**src/rtl/tx_arbiter_pkg.sv**
```systemverilog
// tx_arbiter_pkg: FSM state type and default timing parameters for tx_arbiter.
package tx_arbiter_pkg;
    typedef enum logic [2:0] {IDLE, START, WAIT_BUSY, WAIT_DONE, GAP} state_t;
    localparam int DEF_GAP_CYCLES = 16;
    localparam int DEF_START_TIMEOUT = 8;
endpackage

```
**src/rtl/tx_arbiter_rr.sv**
```systemverilog
// rr_select: combinational round-robin pick of the first request after i_last.
// Ports: i_req request vector, i_last last granted index,
//        o_gnt chosen index, o_gnt_valid any request present.
module rr_select #(
    parameter int NUM_REQ = 4,
    localparam int W = $clog2(NUM_REQ)
) (
    input  logic [NUM_REQ-1:0] i_req,
    input  logic [W-1:0]       i_last,
    output logic [W-1:0]       o_gnt,
    output logic               o_gnt_valid
);
    logic [W-1:0] w_idx;
    // Walk the search order backwards so the nearest candidate after i_last wins.
    always_comb begin
        o_gnt = '0;
        o_gnt_valid = 1'b0;
        w_idx = '0;
        for (int k = NUM_REQ; k >= 1; k--) begin
            w_idx = W'((int'(i_last) + k) % NUM_REQ);
            if (i_req[w_idx]) begin
                o_gnt = w_idx;
                o_gnt_valid = 1'b1;
            end
        end
    end
endmodule

```
**src/rtl/tx_arbiter.sv**
```systemverilog
// tx_arbiter: round-robin arbiter feeding one byte at a time to a UART transmitter.
// Ports: clk/rst (sync, active high); req_valid/req_data/req_ready requester side;
//        tx_send/tx_din/tx_busy transmitter side; grant_id, active, start_err status.
module tx_arbiter
    import tx_arbiter_pkg::*;
#(
    parameter int NUM_REQ = 4,
    parameter int GAP_CYCLES = DEF_GAP_CYCLES,
    parameter int START_TIMEOUT = DEF_START_TIMEOUT,
    localparam int W = $clog2(NUM_REQ)
) (
    input  logic                 clk,
    input  logic                 rst,
    input  logic [NUM_REQ-1:0]   req_valid,
    input  logic [NUM_REQ*8-1:0] req_data,
    output logic [NUM_REQ-1:0]   req_ready,
    output logic                 tx_send,
    output logic [7:0]           tx_din,
    input  logic                 tx_busy,
    output logic [W-1:0]         grant_id,
    output logic                 active,
    output logic                 start_err
);
    localparam logic [15:0] TO_LAST = 16'(START_TIMEOUT - 1);
    localparam logic [15:0] GAP_LAST = 16'(GAP_CYCLES - 1);
    state_t             r_state;
    logic [NUM_REQ-1:0] r_req_ready;
    logic               r_tx_send;
    logic [7:0]         r_tx_din;
    logic [W-1:0]       r_grant_id;
    logic [W-1:0]       r_rr_last;
    logic               r_start_err;
    logic [15:0]        r_cnt;
    logic [W-1:0]       w_gnt;
    logic               w_gnt_valid;
    logic [7:0]         w_byte;
    logic               w_to_done;
    logic               w_gap_done;
    // r_rr_last resets to the top index so the first search begins at requester 0.
    rr_select #(.NUM_REQ(NUM_REQ)) u_rr (
        .i_req       (req_valid),
        .i_last      (r_rr_last),
        .o_gnt       (w_gnt),
        .o_gnt_valid (w_gnt_valid)
    );
    always_comb begin
        w_byte = '0;
        for (int i = 0; i < NUM_REQ; i++)
            if (w_gnt == W'(i)) w_byte = req_data[8*i +: 8];
    end
    assign w_to_done = r_cnt == TO_LAST;
    // A zero gap still spends one cycle in GAP.
    assign w_gap_done = (GAP_CYCLES == 0) || (r_cnt == GAP_LAST);
    always_ff @(posedge clk) begin
        if (rst) begin
            r_state <= IDLE;
            r_req_ready <= '0;
            r_tx_send <= 1'b0;
            r_tx_din <= '0;
            r_grant_id <= '0;
            r_rr_last <= W'(NUM_REQ - 1);
            r_start_err <= 1'b0;
            r_cnt <= '0;
        end else begin
            r_req_ready <= '0;
            r_start_err <= 1'b0;
            case (r_state)
                IDLE: if (w_gnt_valid && !tx_busy) begin
                    r_req_ready <= NUM_REQ'(1) << w_gnt;
                    r_tx_din <= w_byte;
                    r_grant_id <= w_gnt;
                    r_rr_last <= w_gnt;
                    r_state <= START;
                end
                START: begin
                    r_tx_send <= 1'b1;
                    r_cnt <= '0;
                    r_state <= WAIT_BUSY;
                end
                WAIT_BUSY: if (tx_busy) begin
                    r_tx_send <= 1'b0;
                    r_state <= WAIT_DONE;
                end else if (w_to_done) begin
                    r_tx_send <= 1'b0;
                    r_start_err <= 1'b1;
                    r_cnt <= '0;
                    r_state <= GAP;
                end else begin
                    r_cnt <= r_cnt + 16'd1;
                end
                WAIT_DONE: if (!tx_busy) begin
                    r_cnt <= '0;
                    r_state <= GAP;
                end
                GAP: if (w_gap_done) begin
                    r_cnt <= '0;
                    r_state <= IDLE;
                end else begin
                    r_cnt <= r_cnt + 16'd1;
                end
                default: r_state <= IDLE;
            endcase
        end
    end
    assign req_ready = r_req_ready;
    assign tx_send = r_tx_send;
    assign tx_din = r_tx_din;
    assign grant_id = r_grant_id;
    assign start_err = r_start_err;
    assign active = r_state != IDLE;
endmodule

```
**config.mk**
```make
export PLATFORM = ihp-sg13g2
export DESIGN_NAME = tx_arbiter
export DESIGN_NICKNAME = d
export VERILOG_FILES = /design/src/rtl/tx_arbiter_pkg.sv /design/src/rtl/tx_arbiter_rr.sv /design/src/rtl/tx_arbiter.sv
export SDC_FILE = /design/constraint.sdc
export NUM_CORES = 1
export LEC_CHECK = 0
export BUFFER_PORTS_ARGS = -buffer_cell sg13g2_buf_1
export CORE_MARGIN = 25
export CORE_UTILIZATION = 40
export CTS_CLUSTER_SIZE = 4
export DETAILED_ROUTE_END_ITERATION = 10
export PLACE_DENSITY = 0.72
export SYNTH_ARGS = -nofsm -noshare
export SYNTH_HDL_FRONTEND = slang
export SYNTH_HIERARCHICAL = 1
export SYNTH_SLANG_ARGS = --single-unit
```
**constraint.sdc**
```tcl
create_clock -name clk -period 2.24 [get_ports clk]
set_clock_uncertainty 0.05 [all_clocks]
set_input_delay 0.448 -clock clk [delete_from_list [all_inputs] [get_ports clk]]
set_output_delay 0.448 -clock clk [all_outputs]
set_load 0.02 [all_outputs]
```
==> results of run 1 <==
## per-stage QoR
stage,cell area (um2),hold WS (ns),cells
6_report,4580,0.247,328
5_1_grt,4580,0.262,328
4_1_cts,4580,0.251,328
3_5_place_dp,4430,0.239,316
3_3_place_gp,4430,0.236,316
2_1_floorplan,4030,0.246,258
## registers in the layout (all words and copies together), names as in the netlist
| signal | count |
|---|---|
| r_cnt | 16 |
| tx_din | 8 |
| req_ready | 4 |
| r_state | 3 |
| grant_id | 2 |
| r_rr_last | 2 |
| start_err | 1 |
| tx_send | 1 |
## power groups by stage
| stage | Clock (mW) | Combinational (mW) | Sequential, mW |
|---|---|---|---|
| 2_1_floorplan | 0 | 0.154 | 0.981 |
| 6_report | 0.297 | 0.235 | 0.959 |
| 3_3_place_gp | 0 | 0.231 | 0.969 |
| 5_1_grt | 0.334 | 0.259 | 0.961 |
| 3_5_place_dp | 0 | 0.234 | 0.970 |
| 4_1_cts | 0.311 | 0.235 | 0.959 |
## logic make-up after synthesis
group                  count (synthesis)
buffers and inverters                 21
multiplexers                          11
AND/OR/NAND/NOR                      108
flip-flops                            37
AO/OA/AOI/OAI                         33
XOR/XNOR                              11
other                                  1
## cell usage in the layout (no fill, tap or decap), types with 2 or more instances in the layout
master and n:
a21o_1 2, a21oi_1 23, and2_1 2, buf_1 68
buf_4 9, dfrbpq_1 37, inv_1 13, mux2_1 3
mux4_1 8, nand2_1 30, nand2b_1 5, nand3_1 4
nand3b_1 3, nand4_1 4, nor2_1 24, nor2b_1 5
nor3_1 4, nor4_1 14, o21ai_1 7, or2_1 4
or4_1 3, tiehi 37, xnor2_1 9, xor2_1 2
## cell type report
class	instances	area (um2)	area share, %
flip-flops and latches	37	1810	39.6
clock inverters	3	16.3	0.357
multi-input cells	163	1790	39.2
inverters	10	54.4	1.19
tie cells	37	269	5.86
clock buffers	9	131	2.85
repair buffers	69	503	11.0
## routing by layer
metal   share of wire, %  up-vias  routed length, um  GRT usage, %
Metal4               2.2        0                160             0
Metal1                 -      990                  -             -
Metal2                61      760               4420          13.7
Metal5                 0        -                  0             0
Metal3                36       23               2630          6.19
## critical path, stage by stage
cell and delay (ns):
buf_1 0.09, nor2b_1 0.14, a21oi_1 0.05, o21ai_1 0.31, buf_2 0.26, mux4_1 0.26
nand2_1 0.04, a21oi_1 0.06
## final timing paths
| kind | start | endpoint | slack (ns) |
|---|---|---|---|
| worst max-delay path | req_valid[3] | tx_din[6]$_SDFFE_PP0P_ | 0.63 |
| worst min-delay path | tx_din[1]$_SDFFE_PP0P_ | tx_din[1]$_SDFFE_PP0P_ | 0.25 |
| worst max register to register | r_rr_last[1]$_SDFFE_PP1P_ | tx_din[6]$_SDFFE_PP0P_ | 0.73 |
| worst min register to register | tx_din[1]$_SDFFE_PP0P_ | tx_din[1]$_SDFFE_PP0P_ | 0.25 |
## synth_stat cells (3+ instances only)
| cell | number |
|---|---|
| mux2_1 | 3 |
| a21oi_1 | 23 |
| nand2b_1 | 5 |
| dfrbpq_1 | 37 |
| nand2_1 | 30 |
| buf_2 | 3 |
| inv_1 | 10 |
| or2_1 | 4 |
| nor2b_1 | 5 |
| nor3_1 | 4 |
| or4_1 | 3 |
| mux4_1 | 8 |
| nor4_1 | 14 |
| xnor2_1 | 9 |
| nand3_1 | 4 |
| nor2_1 | 24 |
| nand4_1 | 4 |
| nand3b_1 | 3 |
| buf_1 | 6 |
| o21ai_1 | 7 |
==> impl_results.md, run 1 <==
* Wire length of the first global-routing pass at 11.4 mm
* Worst-path clk slew at 0.04 ns
* WP data arrival at 1.66 ns
* Post-synth top area cell: dfrbpq_1
* Die height at 147 um
* Total gr overflow at 0
* Worst setup margin at 0.633 ns
* Row cnt at 25
* Max Cap Violations at 0
* DRC at 0
* Post-cts sizing count at 0
* Number of global-route vias before repair at 1,817
* CTS Sinks at 37
* Worst Reg-to-Reg Cells at 7
* Share of layout cells above drive strength 1 at 4.27%
* Initial DRC Count at 113
* Pin count of the biggest net entering global routing at 9
* Fin util at 50.2%
* Vias at 1,773
* FF+latch count, synth at 37
* Post-CTS Setup Inserts at 0
* Worst slew margin at 79.6%
* CTS H-tree lvls at 3
* DRT antenna net count at 0
* Hold buffers post-CTS at 0
* Highest clock rate at 622 MHz
* CTS root buf: buf_4
* Hold path cells at 2
* Compound-Gate Fraction of Synth Area at 8.18%
* Number of buffers created by CTS at 9
* Period minus WS final at 1.61 ns
* Yosys top cell area share at 48.1%
* Initial antenna violation count at 0
* Total track usage at 4.75%
* Pint at 1.20 mW
* Comb pwr share at 15.8%
* Final max-slew violation count at 0
* Worst-Skew Late Latency at 0.22 ns
* Ranking of synthesized cells by area: dfrbpq_1 48%, mux4_1 8.1%, nand2_1 5.8%
* CP Capture Type: flop
* Die width at 147 um
* Vias/cell at 5.41
* Clk pwr share at 19.9%
* Xor-xnor portion of the synthesized cell area at 4.24%
* Starting Density at 41.3%
* Tap Cells at 0
* Post-Syn Area at 3770 um2
* Status: finished, final reports clean
* Post-Syn Area per Cell at 17.0 um2
* Max-fanout violation count at 0
* Ys flop type: dfrbpq_1
* Synth Warn # at 4
* Largest family of logic cells by synthesized area: simple AND/OR/NAND/NOR gates
* Simple-Gate Fraction of Synth Area at 25.7%
* Endpoints failing setup at 0
* Routability cong. at 0.494
* Period utilisation layout at 71.7%
* Die area at 21,600 um2
* Power Density at 326 nW/um2
* Setup tns final at 0 ns
* Sw power at 0.292 mW
* # IOs at 56
* Final hold violations at 0
* Unrepaired setup endpoints after global routing: false
* TritonCTS clock tree: done
* CP Launch Type: primary input
* HP Class: flop to flop
* Maximum vdd drop at 0.00407 V
* Post-synthesis mux area share at 9.53%
* IO buf count at 55
* Crit path max fanout at 8
* Dpl ws at 0.410 ns
* CORE AREA at 9120 um2
* Placed wire-length estimate at 5.91 mm
* Avg WL per Cell at 22.0 um
* Sw Ratio at 19.6%
* # diodes at 0
* Clock Path Buffers at 2
* Tot Pwr at 1.49 mW
* CP Class: primary input to flop
* Final WL at 7.20 mm
* Sequential share of the synthesized area at 48.1%
* Nets at 366
* Syn Inst Count at 222
* Sequential fraction of design power at 64.3%
* Critical Path RT at 2.29 ns
* Fillers at 541
* Worst Max-Slew Pin Slew at 0.512 ns
* Area delta synth->final at 21.5%
* Drt pass-1 iters at 5
* Distinct cells, synth at 32
* Leak at 297 nW
(Power assumes the default switching activity.)
==> inputs of run 2 (changes only) <==
- PLACE_DENSITY: 0.72 -> 0.74
- clock period: 2.24 -> 1.37 ns (I/O delays scaled with it)
==> run 2 against run 1 <==
  * Clock power up 64%
  * Non-clock buffer count up 7
  * Flip-flop and latch count unchanged
  * Critical path type is now flop to flop
==> impl_results.md, run 2 (synthesized netlist as in run 1, its figures left out) <==
* Total gr overflow at 0
* CP Capture Type: flop
* CTS Sinks at 37
* R2R Setup Slk at 0.12 ns
* Placed wire-length estimate at 5.91 mm
* Commonest non-fill, non-tap cell in the layout: buf_1
* IO buf count at 55
* Area of placed instances at 4520 um2
* Maximum vdd drop at 0.00609 V
* Drt pass-1 iters at 4
* Vias/cell at 5.26
* TritonCTS clock tree: done
* Die width at 147 um
* Critical Path Max Stage Delay at 0.24 ns
* Initial DRC Count at 102
* Final hold violations at 0
* Vias at 1,762
* Worst slew margin at 88.6%
* Power Density at 527 nW/um2
* Number of global-route vias before repair at 1,824
* Highest clock rate at 800 MHz
* Routability cong. at 0.500
* Post-CTS Setup Inserts at 0
* CP Class: flop to flop
* # IOs at 56
* Wire length of the first global-routing pass at 11.4 mm
* Finished Layout Cells at 335
* Fillers at 545
* CP cell instances: mux2_1 > a22oi_1 > o21ai_1 > buf_8 > buf_2 > mux4_1 > nand2_1 > a21oi_1
* Nets at 373
* Sw power at 0.485 mW
* Share of layout cells above drive strength 1 at 5.37%
* Row cnt at 25
* CORE AREA at 9120 um2
* Biggest register: r_cnt
* Comb pwr share at 16.4%
* WP data arrival at 1.30 ns
* Area delta synth->final at 23.8%
* Post-cts sizing count at 0
* Sw Ratio at 19.7%
* Sequential fraction of design power at 63.8%
* Final max-slew violation count at 0
* Endpoints failing setup at 0
* Clock Path Buffers at 2
* Die height at 147 um
* Leak at 292 nW
* Setup tns final at 0 ns
* Worst setup margin at 0.119 ns
* Unrepaired setup endpoints after global routing: false
* Worst-Skew Late Latency at 0.22 ns
* Max Cap Violations at 0
* Dpl ws at 0.0232 ns
* Starting Density at 41.3%
* CP Launch Type: flop
* Avg WL per Cell at 21.7 um
* Worst-path clk slew at 0.04 ns
* CTS H-tree lvls at 3
* Status: finished, final reports clean
* Fin area at 4670 um2
* CTS root buf: buf_4
* # diodes at 0
* Pin count of the biggest net entering global routing at 9
* Clk pwr share at 19.8%
* Period minus WS final at 1.25 ns
* DRT antenna net count at 0
* Die area at 21,600 um2
* Max-fanout violation count at 0
* Initial antenna violation count at 0
* Worst Max-Slew Pin Slew at 0.286 ns
* DRC at 0
* Pint at 1.98 mW
* Total track usage at 4.80%
* Slowest CP cell: dfrbpq_1
* Final WL at 7.26 mm
* Hold buffers post-CTS at 0
* Number of flip-flops in the largest register at 16
* HP Class: primary input to flop
* Commonest cells after routing, fill and taps aside: 71 x buf_1, 37 x dfrbpq_1, 37 x tiehi
* Crit path max fanout at 8
* Tap Cells at 0
* Critical Path RT at 1.42 ns
* Period utilisation layout at 91.3%
* Number of buffers created by CTS at 9
* Cells after DPL at 323
run 2: cell types whose count changed in the layout (fill, tap and decap cells not counted):
cell   change
buf_1      +3
buf_2      +2
buf_8      +2
run 2: per-stage QoR:
step	util (%)	hold slack (ns)	total power [mW]
after CTS	51.2	0.231	2.49
after floorplan	-	0.246	1.86
after global routing	51.2	0.245	2.57
after global placement	49.6	0.235	1.98
after detailed placement	49.6	0.237	1.99
final	51.2	0.239	2.46
run 2: worst max-delay path, delay by kind of cell, from the launching register on:
family | cells | cell delay, ns
simple gates | 1 | 0.06
flops | 1 | 0.24
buf+inv | 2 | 0.21
compound gates | 3 | 0.25
mux | 2 | 0.31
run 2: final timing paths:
path,depth (start not counted),endpoint,start
max,8,tx_din[5]$_SDFFE_PP0P_,r_rr_last[1]$_SDFFE_PP1P_
min,2,req_ready[3]$_SDFF_PP0_,rst
max reg2reg,8,tx_din[5]$_SDFFE_PP0P_,r_rr_last[1]$_SDFFE_PP1P_
min reg2reg,2,tx_din[3]$_SDFFE_PP0P_,tx_din[3]$_SDFFE_PP0P_
run 2: layout make-up:
type | instances | area (um2) | area share (%)
sequential | 37 | 1810 | 38.8
multi-input combinational | 163 | 1790 | 38.5
timing repair buffer | 76 | 590 | 12.6
tie | 37 | 269 | 5.75
clock buffer | 9 | 131 | 2.80
inverter | 10 | 54.4 | 1.17
clock inverter | 3 | 16.3 | 0.350
run 2: layer usage:
metal / up-vias / global-route usage [%] / routed length (um)
Metal1: 997 / - / -
Metal4: 0 / 0 / 173
Metal5: - / 0 / 0
Metal2: 753 / 13.5 / 4420
Metal3: 12 / 6.51 / 2660
run 2: power by group through the flow:
stage | clock network [mW] | logic [mW] | registers (mW)
floorplan | 0 | 0.254 | 1.60
global placement | 0 | 0.395 | 1.59
detailed placement | 0 | 0.405 | 1.59
CTS | 0.511 | 0.406 | 1.57
global route | 0.553 | 0.444 | 1.57
finish | 0.488 | 0.403 | 1.57
==> inputs of run 3 (changes only) <==
- BUFFER_PORTS_ARGS: -buffer_cell sg13g2_buf_1 -> -buffer_cell sg13g2_buf_2
- CORE_MARGIN: 25 -> 20
- GPL_ROUTABILITY_DRIVEN: default -> 0
==> run 3 against run 2 <==
  * Clock power up 1%
  * Die area decreased by 13%
  * Flip-flop and latch count unchanged
  * Total power increased by 2.3%
  * Fmax fell by 1.9%
  * Global-route usage rose by 0.67 points
  * Final cell count is 1.8% higher
  * Hold slack gained 0.0060 ns
  * Critical path type unchanged
  * Largest power group unchanged
  * Highest routed layer unchanged
==> impl_results.md, run 3 (synthesized netlist as in run 1, its figures left out) <==
* Commonest cells after routing, fill and taps aside: 57 x buf_2, 37 x dfrbpq_1, 37 x tiehi
* Area delta synth->final at 29.3%
* Final WL at 7.32 mm
* Row cnt at 24
* Setup crit start: r_rr_last[1]$_SDFFE_PP1P_
* Crit path max fanout at 8
* Unrepaired setup endpoints after global routing: false
* IO buf count at 55
* Worst Max-Slew Pin Slew at 0.279 ns
* Worst-path clk slew at 0.04 ns
* Finished Layout Cells at 341
* Initial antenna violation count at 0
* CORE AREA at 8750 um2
* Nets at 379
* Number of flip-flops in the largest register at 16
* DRT antenna net count at 0
* Final max-slew violation count at 0
* Period minus WS final at 1.27 ns
* CTS Sinks at 37
* Share of layout cells above drive strength 1 at 22.6%
* Pin count of the biggest net entering global routing at 9
* Power Density at 517 nW/um2
* Worst setup margin at 0.0957 ns
* Wire length of the first global-routing pass at 11.7 mm
* Avg WL per Cell at 21.5 um
* Hold_sp: tx_busy
* Setup tns final at 0 ns
* Number of global-route vias before repair at 1,886
* Tap Cells at 0
* Die area at 18,800 um2
* Biggest register: r_cnt
* Hold path cells at 3
* Die width at 137 um
* Fillers at 490
* Critical Path RT at 1.41 ns
* Critical R2R Launch: r_rr_last[1]$_SDFFE_PP1P_
* CP Capture Type: flop
* Placed wire-length estimate at 5.80 mm
* # diodes at 0
* R2R Setup Slk at 0.1 ns
* TritonCTS clock tree: done
* CTS root buf: buf_4
* Cells after DPL at 328
* WP data arrival at 1.32 ns
* Max Cap Violations at 0
* Starting Density at 43.1%
* Worst-Skew Late Latency at 0.22 ns
* Worst slew margin at 88.9%
* Status: finished, final reports clean
* HP Class: primary input to flop
* Highest clock rate at 785 MHz
* CTS H-tree lvls at 3
* Total gr overflow at 0
* CP Class: flop to flop
* Commonest non-fill, non-tap cell in the layout: buf_2
* Endpoints failing setup at 0
* Leak at 266 nW
* Number of buffers created by CTS at 9
* DRC at 0
* Max-fanout violation count at 0
* Die height at 137 um
* Final hold violations at 0
* Maximum vdd drop at 0.00984 V
* Dpl ws at -0.0489 ns
* # IOs at 56
* Total track usage at 5.48%
* Drt pass-1 iters at 4
* Worst Reg-to-Reg Cells at 7
* CP Launch Type: flop
* Vias at 1,810
* Vias/cell at 5.31
* Period utilisation layout at 93.0%
* Initial DRC Count at 66
* Clock Path Buffers at 2
[run 3: cell types whose count changed in the layout (fill, tap and decap cells not counted), sizes merged]
cell	previous run	this run
buf	85	91
[run 3: final cells by class]
| type | count | area [um2] | area share, % |
|---|---|---|---|
| clock buffers | 9 | 131 | 2.68 |
| clock inverters | 3 | 16.3 | 0.335 |
| inverters | 10 | 54.4 | 1.12 |
| multi-input cells | 163 | 1810 | 37.1 |
| flip-flops and latches | 37 | 1810 | 37.2 |
| tie cells | 37 | 269 | 5.51 |
| repair buffers | 82 | 780 | 16.0 |
[run 3: per-stage QoR]
| stage | utilization [%] | area (um2) | power (mW) | hold slack (ns) |
|---|---|---|---|---|
| 4_1_cts | 55.4 | 4850 | 2.53 | 0.230 |
| 3_5_place_dp | 53.7 | 4700 | 2.04 | 0.239 |
| 6_report | 55.7 | 4870 | 2.52 | 0.245 |
| 5_1_grt | 55.7 | 4870 | 2.62 | 0.245 |
| 3_3_place_gp | 53.5 | 4690 | 2.02 | 0.234 |
| 2_1_floorplan | - | 4030 | 1.86 | 0.246 |
[run 3: routing by layer]
metal   part of all wire [%]  wire length [um]  track usage, %
Metal2                    61              4440            15.4
Metal3                    38              2780            7.54
Metal4                   1.3                96               0
Metal5                     0                 0               0
[run 3: final timing paths]
| path | endpoint |
|---|---|
| max | tx_din[1]$_SDFFE_PP0P_ |
| min | r_state[0]$_SDFFE_PP0P_ |
| max reg2reg | tx_din[1]$_SDFFE_PP0P_ |
| min reg2reg | tx_din[0]$_SDFFE_PP0P_ |
[run 3: repair_timing]
action                     CTS  global route
hold buffers                 0             0
setup buffers                0             1
setup endpoints to repair    0             9
gates resized for setup      0             3
[run 3: report_power, final]
| part | total (mW) | switching, mW | internal (mW) |
|---|---|---|---|
| Combinational | 0.454 | 0.219 | 0.236 |
| Sequential | 1.57 | 0.0329 | 1.54 |
| Clock | 0.493 | 0.246 | 0.247 |
[run 3: worst max-delay path, stage by stage, from the launching register on]
cell and delay, ns:
dfrbpq_1 0.25, mux2_1 0.19, a22oi_1 0.09, o21ai_1 0.12, buf_8 0.13, mux4_1 0.20
nand2_1 0.06, a21oi_1 0.07
